--- src/rtl/mem_port_arbiter.sv ---
// Two-master arbiter in front of a single-port 256x16 synchronous RAM (round-robin on ties).
// Define PRIO_PORT_A_EN to give port A fixed priority on ties instead.
module mem_port_arbiter #(
   parameter int ADDR_W = 9,
   parameter int DATA_W = 16,
   parameter int RAM_AW = 8
) (
   input  logic              clk,
   input  logic              reset,
   input  logic [1:0]        a_cmd,
   input  logic [ADDR_W-1:0] a_addr,
   input  logic [DATA_W-1:0] a_wdata,
   output logic              a_grant,
   output logic              a_rvalid,
   output logic [DATA_W-1:0] a_rdata,
   input  logic [1:0]        b_cmd,
   input  logic [ADDR_W-1:0] b_addr,
   input  logic [DATA_W-1:0] b_wdata,
   output logic              b_grant,
   output logic              b_rvalid,
   output logic [DATA_W-1:0] b_rdata,
   output logic [RAM_AW-1:0] ram_addr,
   output logic              ram_write,
   output logic [DATA_W-1:0] ram_din,
   input  logic [DATA_W-1:0] ram_dout
);

   localparam logic [1:0] MREAD  = 2'd1;
   localparam logic [1:0] MWRITE = 2'd3;
   localparam logic       PORT_A = 1'b0;
   localparam logic       PORT_B = 1'b1;

   typedef enum logic [1:0] {
      IDLE,
      ISSUE,
      RDWAIT
   } state_t;

   state_t              state_q, state_d;
   logic                owner_q, owner_d;
   logic                wr_q, wr_d;
   logic [RAM_AW-1:0]   addr_q, addr_d;
   logic [DATA_W-1:0]   wdata_q, wdata_d;
   logic [DATA_W-1:0]   a_rdata_q, a_rdata_d;
   logic [DATA_W-1:0]   b_rdata_q, b_rdata_d;
   logic                a_rvalid_q, a_rvalid_d;
   logic                b_rvalid_q, b_rvalid_d;
`ifndef PRIO_PORT_A_EN
   logic                last_winner_q, last_winner_d;
`endif

   logic a_valid, b_valid, pick_b;

   // I/O-space requests (address MSB set) are invisible to this block.
   assign a_valid = ((a_cmd == MREAD) || (a_cmd == MWRITE)) && !a_addr[ADDR_W-1];
   assign b_valid = ((b_cmd == MREAD) || (b_cmd == MWRITE)) && !b_addr[ADDR_W-1];

   // NOTE: every signal written here gets a default first so no latch is inferred.
   always_comb begin
      state_d    = state_q;
      owner_d    = owner_q;
      wr_d       = wr_q;
      addr_d     = addr_q;
      wdata_d    = wdata_q;
      a_rdata_d  = a_rdata_q;
      b_rdata_d  = b_rdata_q;
      a_rvalid_d = 1'b0;
      b_rvalid_d = 1'b0;
`ifndef PRIO_PORT_A_EN
      last_winner_d = last_winner_q;
`endif
      pick_b     = 1'b0;
      a_grant    = 1'b0;
      b_grant    = 1'b0;
      ram_write  = 1'b0;

      case (state_q)
         IDLE: begin
            if (a_valid || b_valid) begin
               if (a_valid && b_valid) begin
`ifdef PRIO_PORT_A_EN
                  pick_b = 1'b0;
`else
                  pick_b = (last_winner_q == PORT_A);
`endif
               end else begin
                  pick_b = b_valid;
               end
               owner_d = pick_b ? PORT_B : PORT_A;
               wr_d    = pick_b ? (b_cmd == MWRITE) : (a_cmd == MWRITE);
               addr_d  = pick_b ? b_addr[RAM_AW-1:0] : a_addr[RAM_AW-1:0];
               wdata_d = pick_b ? b_wdata : a_wdata;
`ifndef PRIO_PORT_A_EN
               last_winner_d = owner_d;
`endif
               state_d = ISSUE;
            end
         end
         ISSUE: begin
            a_grant   = (owner_q == PORT_A);
            b_grant   = (owner_q == PORT_B);
            ram_write = wr_q;
            state_d   = wr_q ? IDLE : RDWAIT;
         end
         RDWAIT: begin
            // RAM output is valid now; rvalid is registered so it lands in the next IDLE.
            if (owner_q == PORT_B) begin
               b_rdata_d  = ram_dout;
               b_rvalid_d = 1'b1;
            end else begin
               a_rdata_d  = ram_dout;
               a_rvalid_d = 1'b1;
            end
            state_d = IDLE;
         end
         default: state_d = IDLE;
      endcase
   end

   // NOTE: sequential state uses non-blocking assignments only, so all flops update together.
   always_ff @(posedge clk or posedge reset) begin
      if (reset) begin
         state_q    <= IDLE;
         owner_q    <= PORT_A;
         wr_q       <= 1'b0;
         addr_q     <= '0;
         wdata_q    <= '0;
         a_rdata_q  <= '0;
         b_rdata_q  <= '0;
         a_rvalid_q <= 1'b0;
         b_rvalid_q <= 1'b0;
`ifndef PRIO_PORT_A_EN
         last_winner_q <= PORT_B;
`endif
      end else begin
         state_q    <= state_d;
         owner_q    <= owner_d;
         wr_q       <= wr_d;
         addr_q     <= addr_d;
         wdata_q    <= wdata_d;
         a_rdata_q  <= a_rdata_d;
         b_rdata_q  <= b_rdata_d;
         a_rvalid_q <= a_rvalid_d;
         b_rvalid_q <= b_rvalid_d;
`ifndef PRIO_PORT_A_EN
         last_winner_q <= last_winner_d;
`endif
      end
   end

   assign a_rvalid = a_rvalid_q;
   assign b_rvalid = b_rvalid_q;
   assign a_rdata  = a_rdata_q;
   assign b_rdata  = b_rdata_q;
   assign ram_addr = addr_q;
   assign ram_din  = wdata_q;

endmodule

--- config.mk ---
export PLATFORM = asap7
export DESIGN_NAME = mem_port_arbiter
export DESIGN_NICKNAME = d
export VERILOG_FILES = /design/src/rtl/mem_port_arbiter.sv
export SDC_FILE = /design/constraint.sdc
export NUM_CORES = 1
export LEC_CHECK = 0
export BUFFER_PORTS_ARGS = -buffer_cell BUFx4_ASAP7_75t_R
export CORE_MARGIN = 2
export CORE_UTILIZATION = 35
export CORNER = BC
export CTS_CLUSTER_SIZE = 12
export DETAILED_ROUTE_END_ITERATION = 10
export SYNTH_ARGS = -nofsm -noshare
export SYNTH_HDL_FRONTEND = slang
export SYNTH_SLANG_ARGS = --single-unit
--- constraint.sdc ---
# times in ps, capacitances in fF
create_clock -name clk -period 290 [get_ports clk]
set_clock_uncertainty 15 [all_clocks]
set_input_delay 72.5 -clock clk [delete_from_list [all_inputs] [get_ports clk]]
set_output_delay 72.5 -clock clk [all_outputs]
set_load 10 [all_outputs]
After elaboration in Yosys (flattened, before gate mapping)
Cells that the tools add are included.

Bits in writable memories: 0. Output and inout port bits: 61. Latch bits: 0. Memories kept: 0. Memory bits (read-only): 0. Register bits: 63.

Div/mod/pow operators: 0. Mux-type cells: 17. Multiply operators: 0. Eq/ne operators: 7. $lt $le $gt $ge: 0. Bitwise gates (word level): 2. Shifts and indexed selects: 0. Add/subtract/negate cells: 0. Reductions and logical operators: 12.

Operators with widths (number): 2-to-1 mux 16 bit (1); 2-to-1 mux 1 bit (12); 2-to-1 mux 8 bit (1); equality test 2 x 1 -> 1 bit (second input constant) (3); equality test 2 bit (second input constant) (3); AND reduction 2 bit (3); 2-to-1 mux 2 bit (2); case mux 2 bit (2 select lines) (1); logical AND 1 bit (3); logical OR 1 bit (3); logical NOT 1 bit (2); logical NOT 2 bit (1); inequality test 2 bit (second input constant) (1); inverter 1 bit (2).

Logic depth before layout (Yosys ltp)
Gate-level depths: netlist (run 1).

Depth after elaboration: 8. Mapped depth: 6.

Worst setup path before layout (run 1)
Ideal clock, no wire load.

Path kind: input port to flip-flop. Start point: input b_addr[8]. End point: register wdata_q[1], in the netlist ram_din[1]. Slack: 90.1 ps. Path buffers: 2. Stages on the path: 6. Arrival time: 170.1 ps. Library setup time: 14.7 ps. Path through: INVx2 -> AO22x2 -> BUFx6f -> NAND2x2 -> BUFx6f -> OA31x2.

Cells in the longest elaborated chain, start to end: 7. Elaborated cells between the ends (all ways): 9. Those cells by class: 4 x mux; 5 x reduce/logical.

Ends and longest elaborated chain: start: declaration (RTL line 17) `input logic [ADDR_W-1:0] b_addr,`; logical NOT 1 bit * (RTL line 56) `assign b_valid = ((b_cmd == MREAD) || (b_cmd == MWRITE)) && !b_addr[ADDR_W-1];`; logical AND 1 bit * (RTL line 56); logical AND 1 bit (RTL line 80) `if (a_valid && b_valid) begin`; 2-to-1 mux 1 bit (RTL line 80); 2-to-1 mux 1 bit (RTL line 79) `if (a_valid || b_valid) begin`; 2-to-1 mux 1 bit (RTL line 77) `case (state_q)`; 2-to-1 mux 16 bit (RTL line 92) `wdata_d = pick_b ? b_wdata : a_wdata;`; end signal: assignment (RTL line 140) `wdata_q <= wdata_d;`; end: declaration (RTL line 43) `logic [DATA_W-1:0] wdata_q, wdata_d;`.

Every way passes the cells marked *; elsewhere a longest branch is shown, timed or not. The select of a mux whose other input is x is not followed. A chain may end at the register's enable or synchronous reset.

Final worst setup path (run 1)
Start point: register owner_q. End point: output b_grant.

Cells in the longest elaborated chain, start to end: 1.

Ends and longest elaborated chain: start: declaration (RTL line 40) `logic owner_q, owner_d;`; start signal: assignment (RTL line 137) `owner_q <= owner_d;`; 2-to-1 mux 1 bit (RTL line 77); end: declaration (RTL line 19) `output logic b_grant,`.

Every way passes these cells.

==> results of run 1 <==
power groups by stage:
stage          combinational [uW]  clock, uW  sequential, uW
3_5_place_dp                 1230          0             591
6_report                     1220        234             581
4_1_cts                      1230        240             582
3_3_place_gp                 1230          0             590
2_1_floorplan                 908          0             587
5_1_grt                      1260        249             587
placed cells by master (no fill, tap or decap), drive strengths merged:
cell type	n
OA31	25
AND3	30
OAI21	2
OA211	1
AO21	25
BUF	154
NAND2	2
TIEHI	63
OA21	56
AND2	2
OR2	32
AO22	1
OR3	4
DFFASRHQN	63
INV	70
layout make-up:
class	count	area (um2)
clock buffer	16	1.63
fill	712	68.6
inverter	70	3.16
multi-input combinational	180	20.1
sequential	63	23.9
tap	86	2.51
tie	63	2.76
timing repair buffer	138	14.0
worst reg2reg max path, stage by stage, from the launching register on:
cell	delay, ps
DFFASRHQNx1	57
AND2x4	32
NAND2x2	68
OA31x2	45
sequential cells by signal, summed over array words and instances (netlist names):
name           flops
a_rvalid           1
state_q            2
b_rvalid           1
b_rdata           16
owner_q            1
last_winner_q      1
ram_addr           8
wr_q               1
ram_din           16
a_rdata           16
layer usage:
layer	wire length, um	global-route usage [%]	share of wire, %	vias up
M2	428	11.4	35	1936
M6	0	0	0	0
M1	-	-	-	1404
M5	81	2.61	6.7	0
M3	542	11.3	45	202
M7	0	0	0	-
M4	159	3.86	13	71
per-stage QoR:
| step | hold slack, ps | cell area [um2] | setup slack, ps | util [%] | std cells |
|---|---|---|---|---|---|
| finish | 25.3 | 68.1 | 46.2 | 49.8 | 616 |
| global route | 26.5 | 68.1 | 39.4 | 49.8 | 616 |
| CTS | 25.4 | 68.1 | 43.9 | 49.8 | 616 |
| detailed placement | 25.1 | 66.5 | 48.8 | 48.6 | 600 |
| global placement | 25.2 | 66.5 | 47.9 | 48.6 | 600 |
| floorplan | 23.7 | 51.7 | 36.0 | - | 395 |
kinds of logic (layout without fill, tap and decap cells):
group	after synthesis	count (layout)	synth area share, %
other	1	63	0.0893
DFF	63	63	48.8
buffers and inverters	89	224	9.98
AOI/OAI and AO/OA	110	110	28.3
and+or+nand+nor	70	70	12.8
how the worst max path moves through the flow:
stage                          from             to  slack (ps)  depth (start not counted)
final                       owner_q        b_grant          46                          3
after global routing        owner_q        b_grant          39                          3
after CTS                   owner_q        b_grant          44                          3
after detailed placement  b_addr[8]           wr_q          49                          5
after global placement    b_addr[8]           wr_q          48                          5
after floorplan               reset  last_winner_q          36                          1
==> flow_summary.yaml, run 1 <==
run_status:
  outcome: "completed"
drt:
  vias: 3613
  dr.first_iter.drc_count: 55
  routed_via_density: 5.87
  final_antenna_net_count: 0
  drc: 0
  avgRoutedWirePerCell_um: 1.97
  drt_wl_total_um: 1210
  dr.pass1.iters: 2
pwr:
  p_total_uw: 2040
  p_int_uw: 1130
  powerDensity_mw_per_mm2: 29900
  p_sw_share_pct: 44.3
  clkPwrFrac_pct: 11.5
  combPwrFrac_pct: 60.0
  ir_worst_vdd_mv: 7.96
  seq_power_share_pct: 28.5
  switchingPower_uw: 901
  leakagePower_uw: 0.0346
yosys:
  synth_ff_type: "DFFASRHQNx1"
  yosysSeqAreaShare_pct: 48.8
  synth_top_area_share_pct: 48.8
  yosys_warnings: 1
  synth-async-reset-ratio_pct: 100
  ys_seq_elements: 63
  synth_area_leaders: "DFFASRHQNx1, OA21x2, OA31x2"
  synth.largest_area_cell: "DFFASRHQNx1"
  avgSynthCellArea_um2: 0.147
  yosysMostFrequentCell: "INVx1"
  syn_inst: 333
  synth_cell_types: 23
  synth.top_cells.by_count: "INVx1, DFFASRHQNx1, OA21x2, OR2x2, AND3x1"
  synth_area_um2: 49.0
global_route:
  grt_use_total_pct: 5.91
  grt_pass1_vias: 3462
  grt_max_degree: 28
  grt_overflow: 0
  grt_pass1_wl_um: 1870
min_path:
  min_to: "state_q[1]"
  min_from: "wr_q"
  min_delay_path_depth: 1
  min-delay-path-class: "register to register"
clock_tree:
  clk_pin_slew_ps: 14
  cts_buffers: 9
  cts_tree: "done"
  root_buffer: "BUFx4"
  hold_buffers: 0
  clock_path_buffers: 2
  cts_sinks: 63
  cts-resized-gates: 0
  cts.htree.levels: 3
  cts_setup_buffers: 0
  clk_latency_ps: 44
critical_path:
  path_max_fanout: 4
  reg2reg_to: "ram_addr[0]"
  ff2ff_setup_slack_ps: 60
  cp.required_ps: 203
  r2r_start: "state_q[1]"
  critPathLaunchType: "register"
  crit_arrival_ps: 156
  reg2reg_depth: 3
  worst_path_max_delay_cell: "DFFASRHQNx1"
  path_buf_inv: 2
  crit_family: "flip-flops"
  worstPathCellList: "INVx1 -> AND3x1 -> BUFx4"
  timing_worst_setup_path_type: "register to output port"
  end_kind: "output port"
  max_stage_delay_ps: 52
floorplan:
  core-area_um2: 137
  start_util_pct: 35.8
  die_w_um: 15.8
  num_rows: 43
  die_h_um: 15.8
  fp.dieArea_um2: 250
  io_pins: 133
placed_design:
  globalplace.congestion: 0.540
  dpl.hpwl_um: 940
  port_buffers: 132
timing:
  maxSlewHeadroom_pct: 61.3
  worstMarginPinSlew_ps: 124
  fin_setup_tns_ps: 0
  rsz0062_at_grt: "false"
  hold_viol: 0
  slew_viol_final: 0
  timing.final.crit_share_pct: 84.1
  setup_viol: 0
  fmax_ghz: 4.10
  post-route-min-period_ps: 244
job:
  maxCapViolations: 0
layout:
  num_antenna_cells: 0
  drive_above_1_share_pct: 52.8
  fin_nets: 597
  area_growth_pct: 39.1
Note: power is estimated with default switching activity, not from simulation.
==> inputs of run 2 (changes only) <==
--- a/config.mk
+++ b/config.mk
@@ -5,6 +5,7 @@
 export SDC_FILE = /design/constraint.sdc
 export NUM_CORES = 1
 export LEC_CHECK = 0
+export ABC_AREA = 1
 export BUFFER_PORTS_ARGS = -buffer_cell BUFx4_ASAP7_75t_R
 export CORE_MARGIN = 2
 export CORE_UTILIZATION = 35
==> constraint.sdc (replaced) <==
# times in ps, capacitances in fF
create_clock -name clk -period 233 [get_ports clk]
set_clock_uncertainty 15 [all_clocks]
set_input_delay 58.25 -clock clk [delete_from_list [all_inputs] [get_ports clk]]
set_output_delay 58.25 -clock clk [all_outputs]
set_load 10 [all_outputs]
==> flow_summary.yaml, run 2 <==
timing:
  rsz0062_at_grt: "false"
  hold_viol: 0
  timing.hold.ws_ps: 12.5
  fmax_ghz: 4.44
  maxSlewHeadroom_pct: 79.0
  post-route-min-period_ps: 225
  worstMarginPinSlew_ps: 67.1
  timing.final.crit_share_pct: 96.6
  fin_setup_tns_ps: 0
  setup_viol: 0
  slew_viol_final: 0
yosys:
  syn_inst: 347
  synth_ff_type: "DFFASRHQNx1"
  avgSynthCellArea_um2: 0.137
  synth.largest_area_cell: "DFFASRHQNx1"
  synth_area_um2: 47.6
  yosysMostFrequentCell: "INVx1"
  yosysSeqAreaShare_pct: 50.2
  yosys_warnings: 1
  ys_seq_elements: 63
  synth-async-reset-ratio_pct: 100
  synth.top_cells.by_count: "INVx1, DFFASRHQNx1, NOR2x1, OAI21x1, AO21x1"
  synth_top_area_share_pct: 50.2
  synth_area_leaders: "DFFASRHQNx1, OAI21x1, NOR2x1"
  synth_cell_types: 17
clock_tree:
  clk_latency_ps: 45
  clk_pin_slew_ps: 15
  root_buffer: "BUFx4"
  cts_tree: "done"
  cts_buffers: 9
  clock_path_buffers: 2
  cts_sinks: 63
  hold_buffers: 0
  cts.htree.levels: 3
drt:
  avgRoutedWirePerCell_um: 1.80
  vias: 3530
  routed_via_density: 5.50
  dr.first_iter.drc_count: 95
  dr.pass1.iters: 4
  final_antenna_net_count: 0
  drt_wl_total_um: 1160
  drc: 0
min_path:
  min-delay-path-class: "primary input to async pin"
layout:
  area_growth_pct: 43.6
  stdcell_count: 642
  num_antenna_cells: 0
  utilization_pct: 52.1
  mostFrequentLayoutCells: "BUFx4, INVx1, DFFASRHQNx1, TIEHIx1, NOR2x1"
  mostFrequentLayoutCell: "BUFx4"
  drive_above_1_share_pct: 32.8
  fin_nets: 627
  fill_cells: 732
global_route:
  grt_overflow: 0
  grt_pass1_vias: 3543
  grt_pass1_wl_um: 1850
  grt_use_total_pct: 5.98
  grt_max_degree: 35
floorplan:
  die_w_um: 15.7
  start_util_pct: 36.3
  core-area_um2: 131
  die_h_um: 15.7
  fp.dieArea_um2: 245
  io_pins: 133
  num_rows: 42
critical_path:
  max_stage_delay_ps: 46
  cp.required_ps: 160
  worstPathCellList: "INVx2 -> AND3x1 -> BUFx4f"
  reg2reg_to: "ram_din[8]"
  crit_arrival_ps: 152
  reg2reg_depth: 6
  worst_path_max_delay_cell: "DFFASRHQNx1"
  timing_worst_setup_path_type: "register to output port"
  end_kind: "output port"
  ff2ff_setup_slack_ps: 28
  r2r_start: "state_q[1]"
  path_max_fanout: 5
  critPathLaunchType: "register"
placed_design:
  dpl.hpwl_um: 946
  globalplace.congestion: 0.536
  place_inst: 625
  port_buffers: 132
pwr:
  powerDensity_mw_per_mm2: 37400
  leakagePower_uw: 0.0323
  p_total_uw: 2560
  ir_worst_vdd_mv: 9.29
job:
  maxCapViolations: 0
run_status:
  outcome: "completed"
==> run 2: changes by cell type after synthesis, sizes merged, moves of 16 or more <==
cell	before	now
NOR2	0	59
OA21	56	0
OAI21	2	53
OR2	32	0
NAND2	2	31
AND3	30	4
OA31	25	0
INV	70	86
==> run 2: kinds of logic after synthesis <==
| kind of cell | count (synthesis) | share of synthesized area, % |
|---|---|---|
| other | 1 | 0.0920 |
| buffers and inverters | 101 | 11.1 |
| DFF | 63 | 50.2 |
| and+or+nand+nor | 95 | 19.2 |
| AOI/OAI and AO/OA | 87 | 19.4 |
==> run 2: through the flow <==
stage	area [um2]	worst slack [ps]
6_report	68.3	7.86
3_3_place_gp	66.4	26.2
3_5_place_dp	66.4	23.3
2_1_floorplan	50.3	42.4
4_1_cts	68.2	1.37
5_1_grt	68.3	1.59
==> run 2: what timing repair did <==
action / 4_1_cts / 5_1_grt
resized for setup: 0 / 3
setup buffers: 2 / 1
endpoints found under the hold margin: 0 / 0
setup endpoints to repair: 3 / 3
==> run 2: layer usage <==
metal	GRT usage, %	routed length [um]	share of wire, %
M7	0	0	0
M6	0	0	0
M5	3.07	83	7.2
M4	3.76	145	13
M3	10.6	492	43
M2	12.2	433	37
==> run 2: power breakdown <==
part           switching, uW  leakage [uW]  total (uW)  internal (uW)
combinational           1030        0.0238        1550            519
sequential              58.5       0.00722         708            649
clock                    135       0.00127         301            166
total                   1220        0.0323        2560           1330
==> run 2: cell type report <==
type,instances,area (um2),area share (%)
Sequential cell,63,23.9,35.0
Multi-Input combinational cell,182,18.3,26.9
Timing Repair Buffer,150,15.4,22.6
Inverter,86,3.82,5.59
Tie cell,63,2.76,4.04
Tap cell,84,2.45,3.59
Clock buffer,14,1.60,2.35
==> run 2: worst max-delay path: cells and delay by family (launching register included) <==
| family | cells | cell delay, ps |
|---|---|---|
| flops | 1 | 46 |
| simple gates | 1 | 22 |
| buf+inv | 2 | 35 |
==> run 2: worst max path at each step <==
| stage | cells after the start | slack (ps) | start | end |
|---|---|---|---|---|
| 2_1_floorplan | 2 | 42 | owner_q | b_grant |
| 3_3_place_gp | 7 | 26 | a_addr[8] | ram_din[7] |
| 3_5_place_dp | 7 | 23 | a_addr[8] | ram_din[8] |
| 4_1_cts | 2 | 1 | state_q[1] | ram_write |
| 5_1_grt | 3 | 2 | state_q[0] | b_grant |
| 6_report | 3 | 8 | state_q[0] | b_grant |
==> inputs of run 3 (changes only) <==
--- a/config.mk
+++ b/config.mk
@@ -7,7 +7,7 @@
 export LEC_CHECK = 0
 export ABC_AREA = 1
 export BUFFER_PORTS_ARGS = -buffer_cell BUFx4_ASAP7_75t_R
-export CORE_MARGIN = 2
+export CORE_MARGIN = 1.5
 export CORE_UTILIZATION = 35
 export CORNER = BC
 export CTS_CLUSTER_SIZE = 12
==> constraint.sdc (replaced) <==
# times in ps, capacitances in fF
create_clock -name clk -period 260 [get_ports clk]
set_clock_uncertainty 15 [all_clocks]
set_input_delay 65 -clock clk [delete_from_list [all_inputs] [get_ports clk]]
set_output_delay 65 -clock clk [all_outputs]
set_load 10 [all_outputs]
==> flow_summary.yaml, run 3 (synthesis results as in run 2) <==
timing:
  post-route-min-period_ps: 251
  fin_setup_tns_ps: 0
  maxSlewHeadroom_pct: 62.3
  rsz0062_at_grt: "false"
  hold_viol: 0
  slew_viol_final: 0
  setup_viol: 0
  timing.final.crit_share_pct: 96.7
  worstMarginPinSlew_ps: 121
  fmax_ghz: 3.98
  fin_ws_ps: 8.64
critical_path:
  worst-path-stages: 3
  critPathLaunchType: "register"
  max_stage_delay_ps: 56
  path_max_fanout: 4
  crit_arrival_ps: 171
  reg2reg_depth: 4
  timing_worst_setup_path_type: "register to output port"
  ff2ff_setup_slack_ps: 63
  cp.required_ps: 180
  worstPathCellList: "INVx1 -> AND3x1 -> BUFx4"
  crit_family: "flip-flops"
  path_buf_inv: 2
  end_kind: "output port"
  worst_path_max_delay_cell: "DFFASRHQNx1"
placed_design:
  port_buffers: 132
  place_ws_ps: 47.5
  dpl.hpwl_um: 869
  globalplace.congestion: 0.525
clock_tree:
  clock_path_buffers: 2
  cts_sinks: 63
  clk_latency_ps: 45
  cts-resized-gates: 0
  root_buffer: "BUFx4"
  hold_buffers: 0
  cts.htree.levels: 3
  cts_buffers: 9
  cts_tree: "done"
  cts_setup_buffers: 0
  clk_pin_slew_ps: 16
drt:
  dr.pass1.iters: 3
  vias: 3493
  final_antenna_net_count: 0
  dr.first_iter.drc_count: 52
  drc: 0
  wl_m4_um: 105
  wl_m2_um: 443
  routed_via_density: 5.51
  wl_m3_um: 468
  drt_wl_total_um: 1090
  avgRoutedWirePerCell_um: 1.73
layout:
  fill_cells: 726
  utilization_pct: 51.2
  num_antenna_cells: 0
  multi_input_area_um2: 18.3
  regArea_um2: 23.9
  mostFrequentLayoutCell: "BUFx4"
  mostFrequentLayoutCells: "BUFx4, INVx1, DFFASRHQNx1, TIEHIx1, NOR2x1"
  area_growth_pct: 41.7
  fin_nets: 618
  drive_above_1_share_pct: 31.8
min_path:
  min-delay-path-class: "primary input to register"
  min_delay_path_depth: 3
pwr:
  switchingPower_uw: 1100
  powerDensity_mw_per_mm2: 34000
  combPwrFrac_pct: 59.6
  ir_worst_vdd_mv: 8.72
  leakagePower_uw: 0.0309
  p_sw_share_pct: 48.0
  p_int_uw: 1190
  seq_power_share_pct: 27.8
  clkPwrFrac_pct: 12.6
job:
  maxCapViolations: 0
global_route:
  grt_pass1_vias: 3481
  grt_max_degree: 34
  grt_pass1_wl_um: 1760
  grt_overflow: 0
  grt_use_total_pct: 6.46
floorplan:
  start_util_pct: 36.1
  fp.dieArea_um2: 215
  num_rows: 42
  die_h_um: 14.7
  core-area_um2: 132
  die_w_um: 14.7
  io_pins: 133
run_status:
  outcome: "completed"
run 3: changes by cell type in the layout (fill, tap and decap cells not counted):
| cell | change |
|---|---|
| BUFx8 | +1 |
| BUFx4f | -3 |
| INVx3 | +2 |
| BUFx4 | +3 |
| BUFx6f | -4 |
| BUFx3 | -5 |
| BUFx2 | -2 |
run 3: worst paths after layout:
kind                             from     endpoint
setup / recovery              owner_q      b_grant
hold / removal             b_wdata[5]   ram_din[5]
setup reg to reg           state_q[1]  a_rdata[14]
hold reg to reg                  wr_q   state_q[1]
max in group asynchronous       reset   b_rdata[8]
min in group asynchronous       reset  a_rdata[14]
run 3: worst min-delay path: stages:
cell,delay (ps)
BUFx4,16
NOR2x1,8
OAI21x1,6
run 3: through the flow:
stage | area, um2 | hold WS (ps) | cells | total power [uW]
detailed placement | 65.6 | 27.4 | 619 | 2020
finish | 67.4 | 21.2 | 634 | 2290
global placement | 65.6 | 26.1 | 619 | 2020
global route | 67.4 | 18.7 | 634 | 2370
CTS | 67.4 | 20.2 | 634 | 2310
floorplan | 50.3 | 25.6 | 409 | 1650
run 3: metal layers:
layer,track usage (%),share of wire (%),vias to the layer above
M1,-,-,1367
M2,14.4,40,1856
M3,11.4,43,203
M4,3.08,9.6,67
M5,3.23,6.9,0
M6,0,0,0
M7,0,0,-
run 3: final cells by class:
type | count | area share (%)
sequential | 63 | 35.4
multi-input combinational | 182 | 27.2
timing repair buffer | 141 | 21.3
inverter | 86 | 5.67
tie | 63 | 4.09
tap | 84 | 3.63
clock buffer | 13 | 2.42
clock inverter | 2 | 0.216
run 3: power by group through the flow:
stage               Clock, uW  Sequential (uW)  Combinational (uW)
detailed placement          0              647                1380
finish                    289              637                1370
global placement            0              646                1370
global route              306              644                1420
CTS                       294              638                1380
floorplan                   0              642                1000
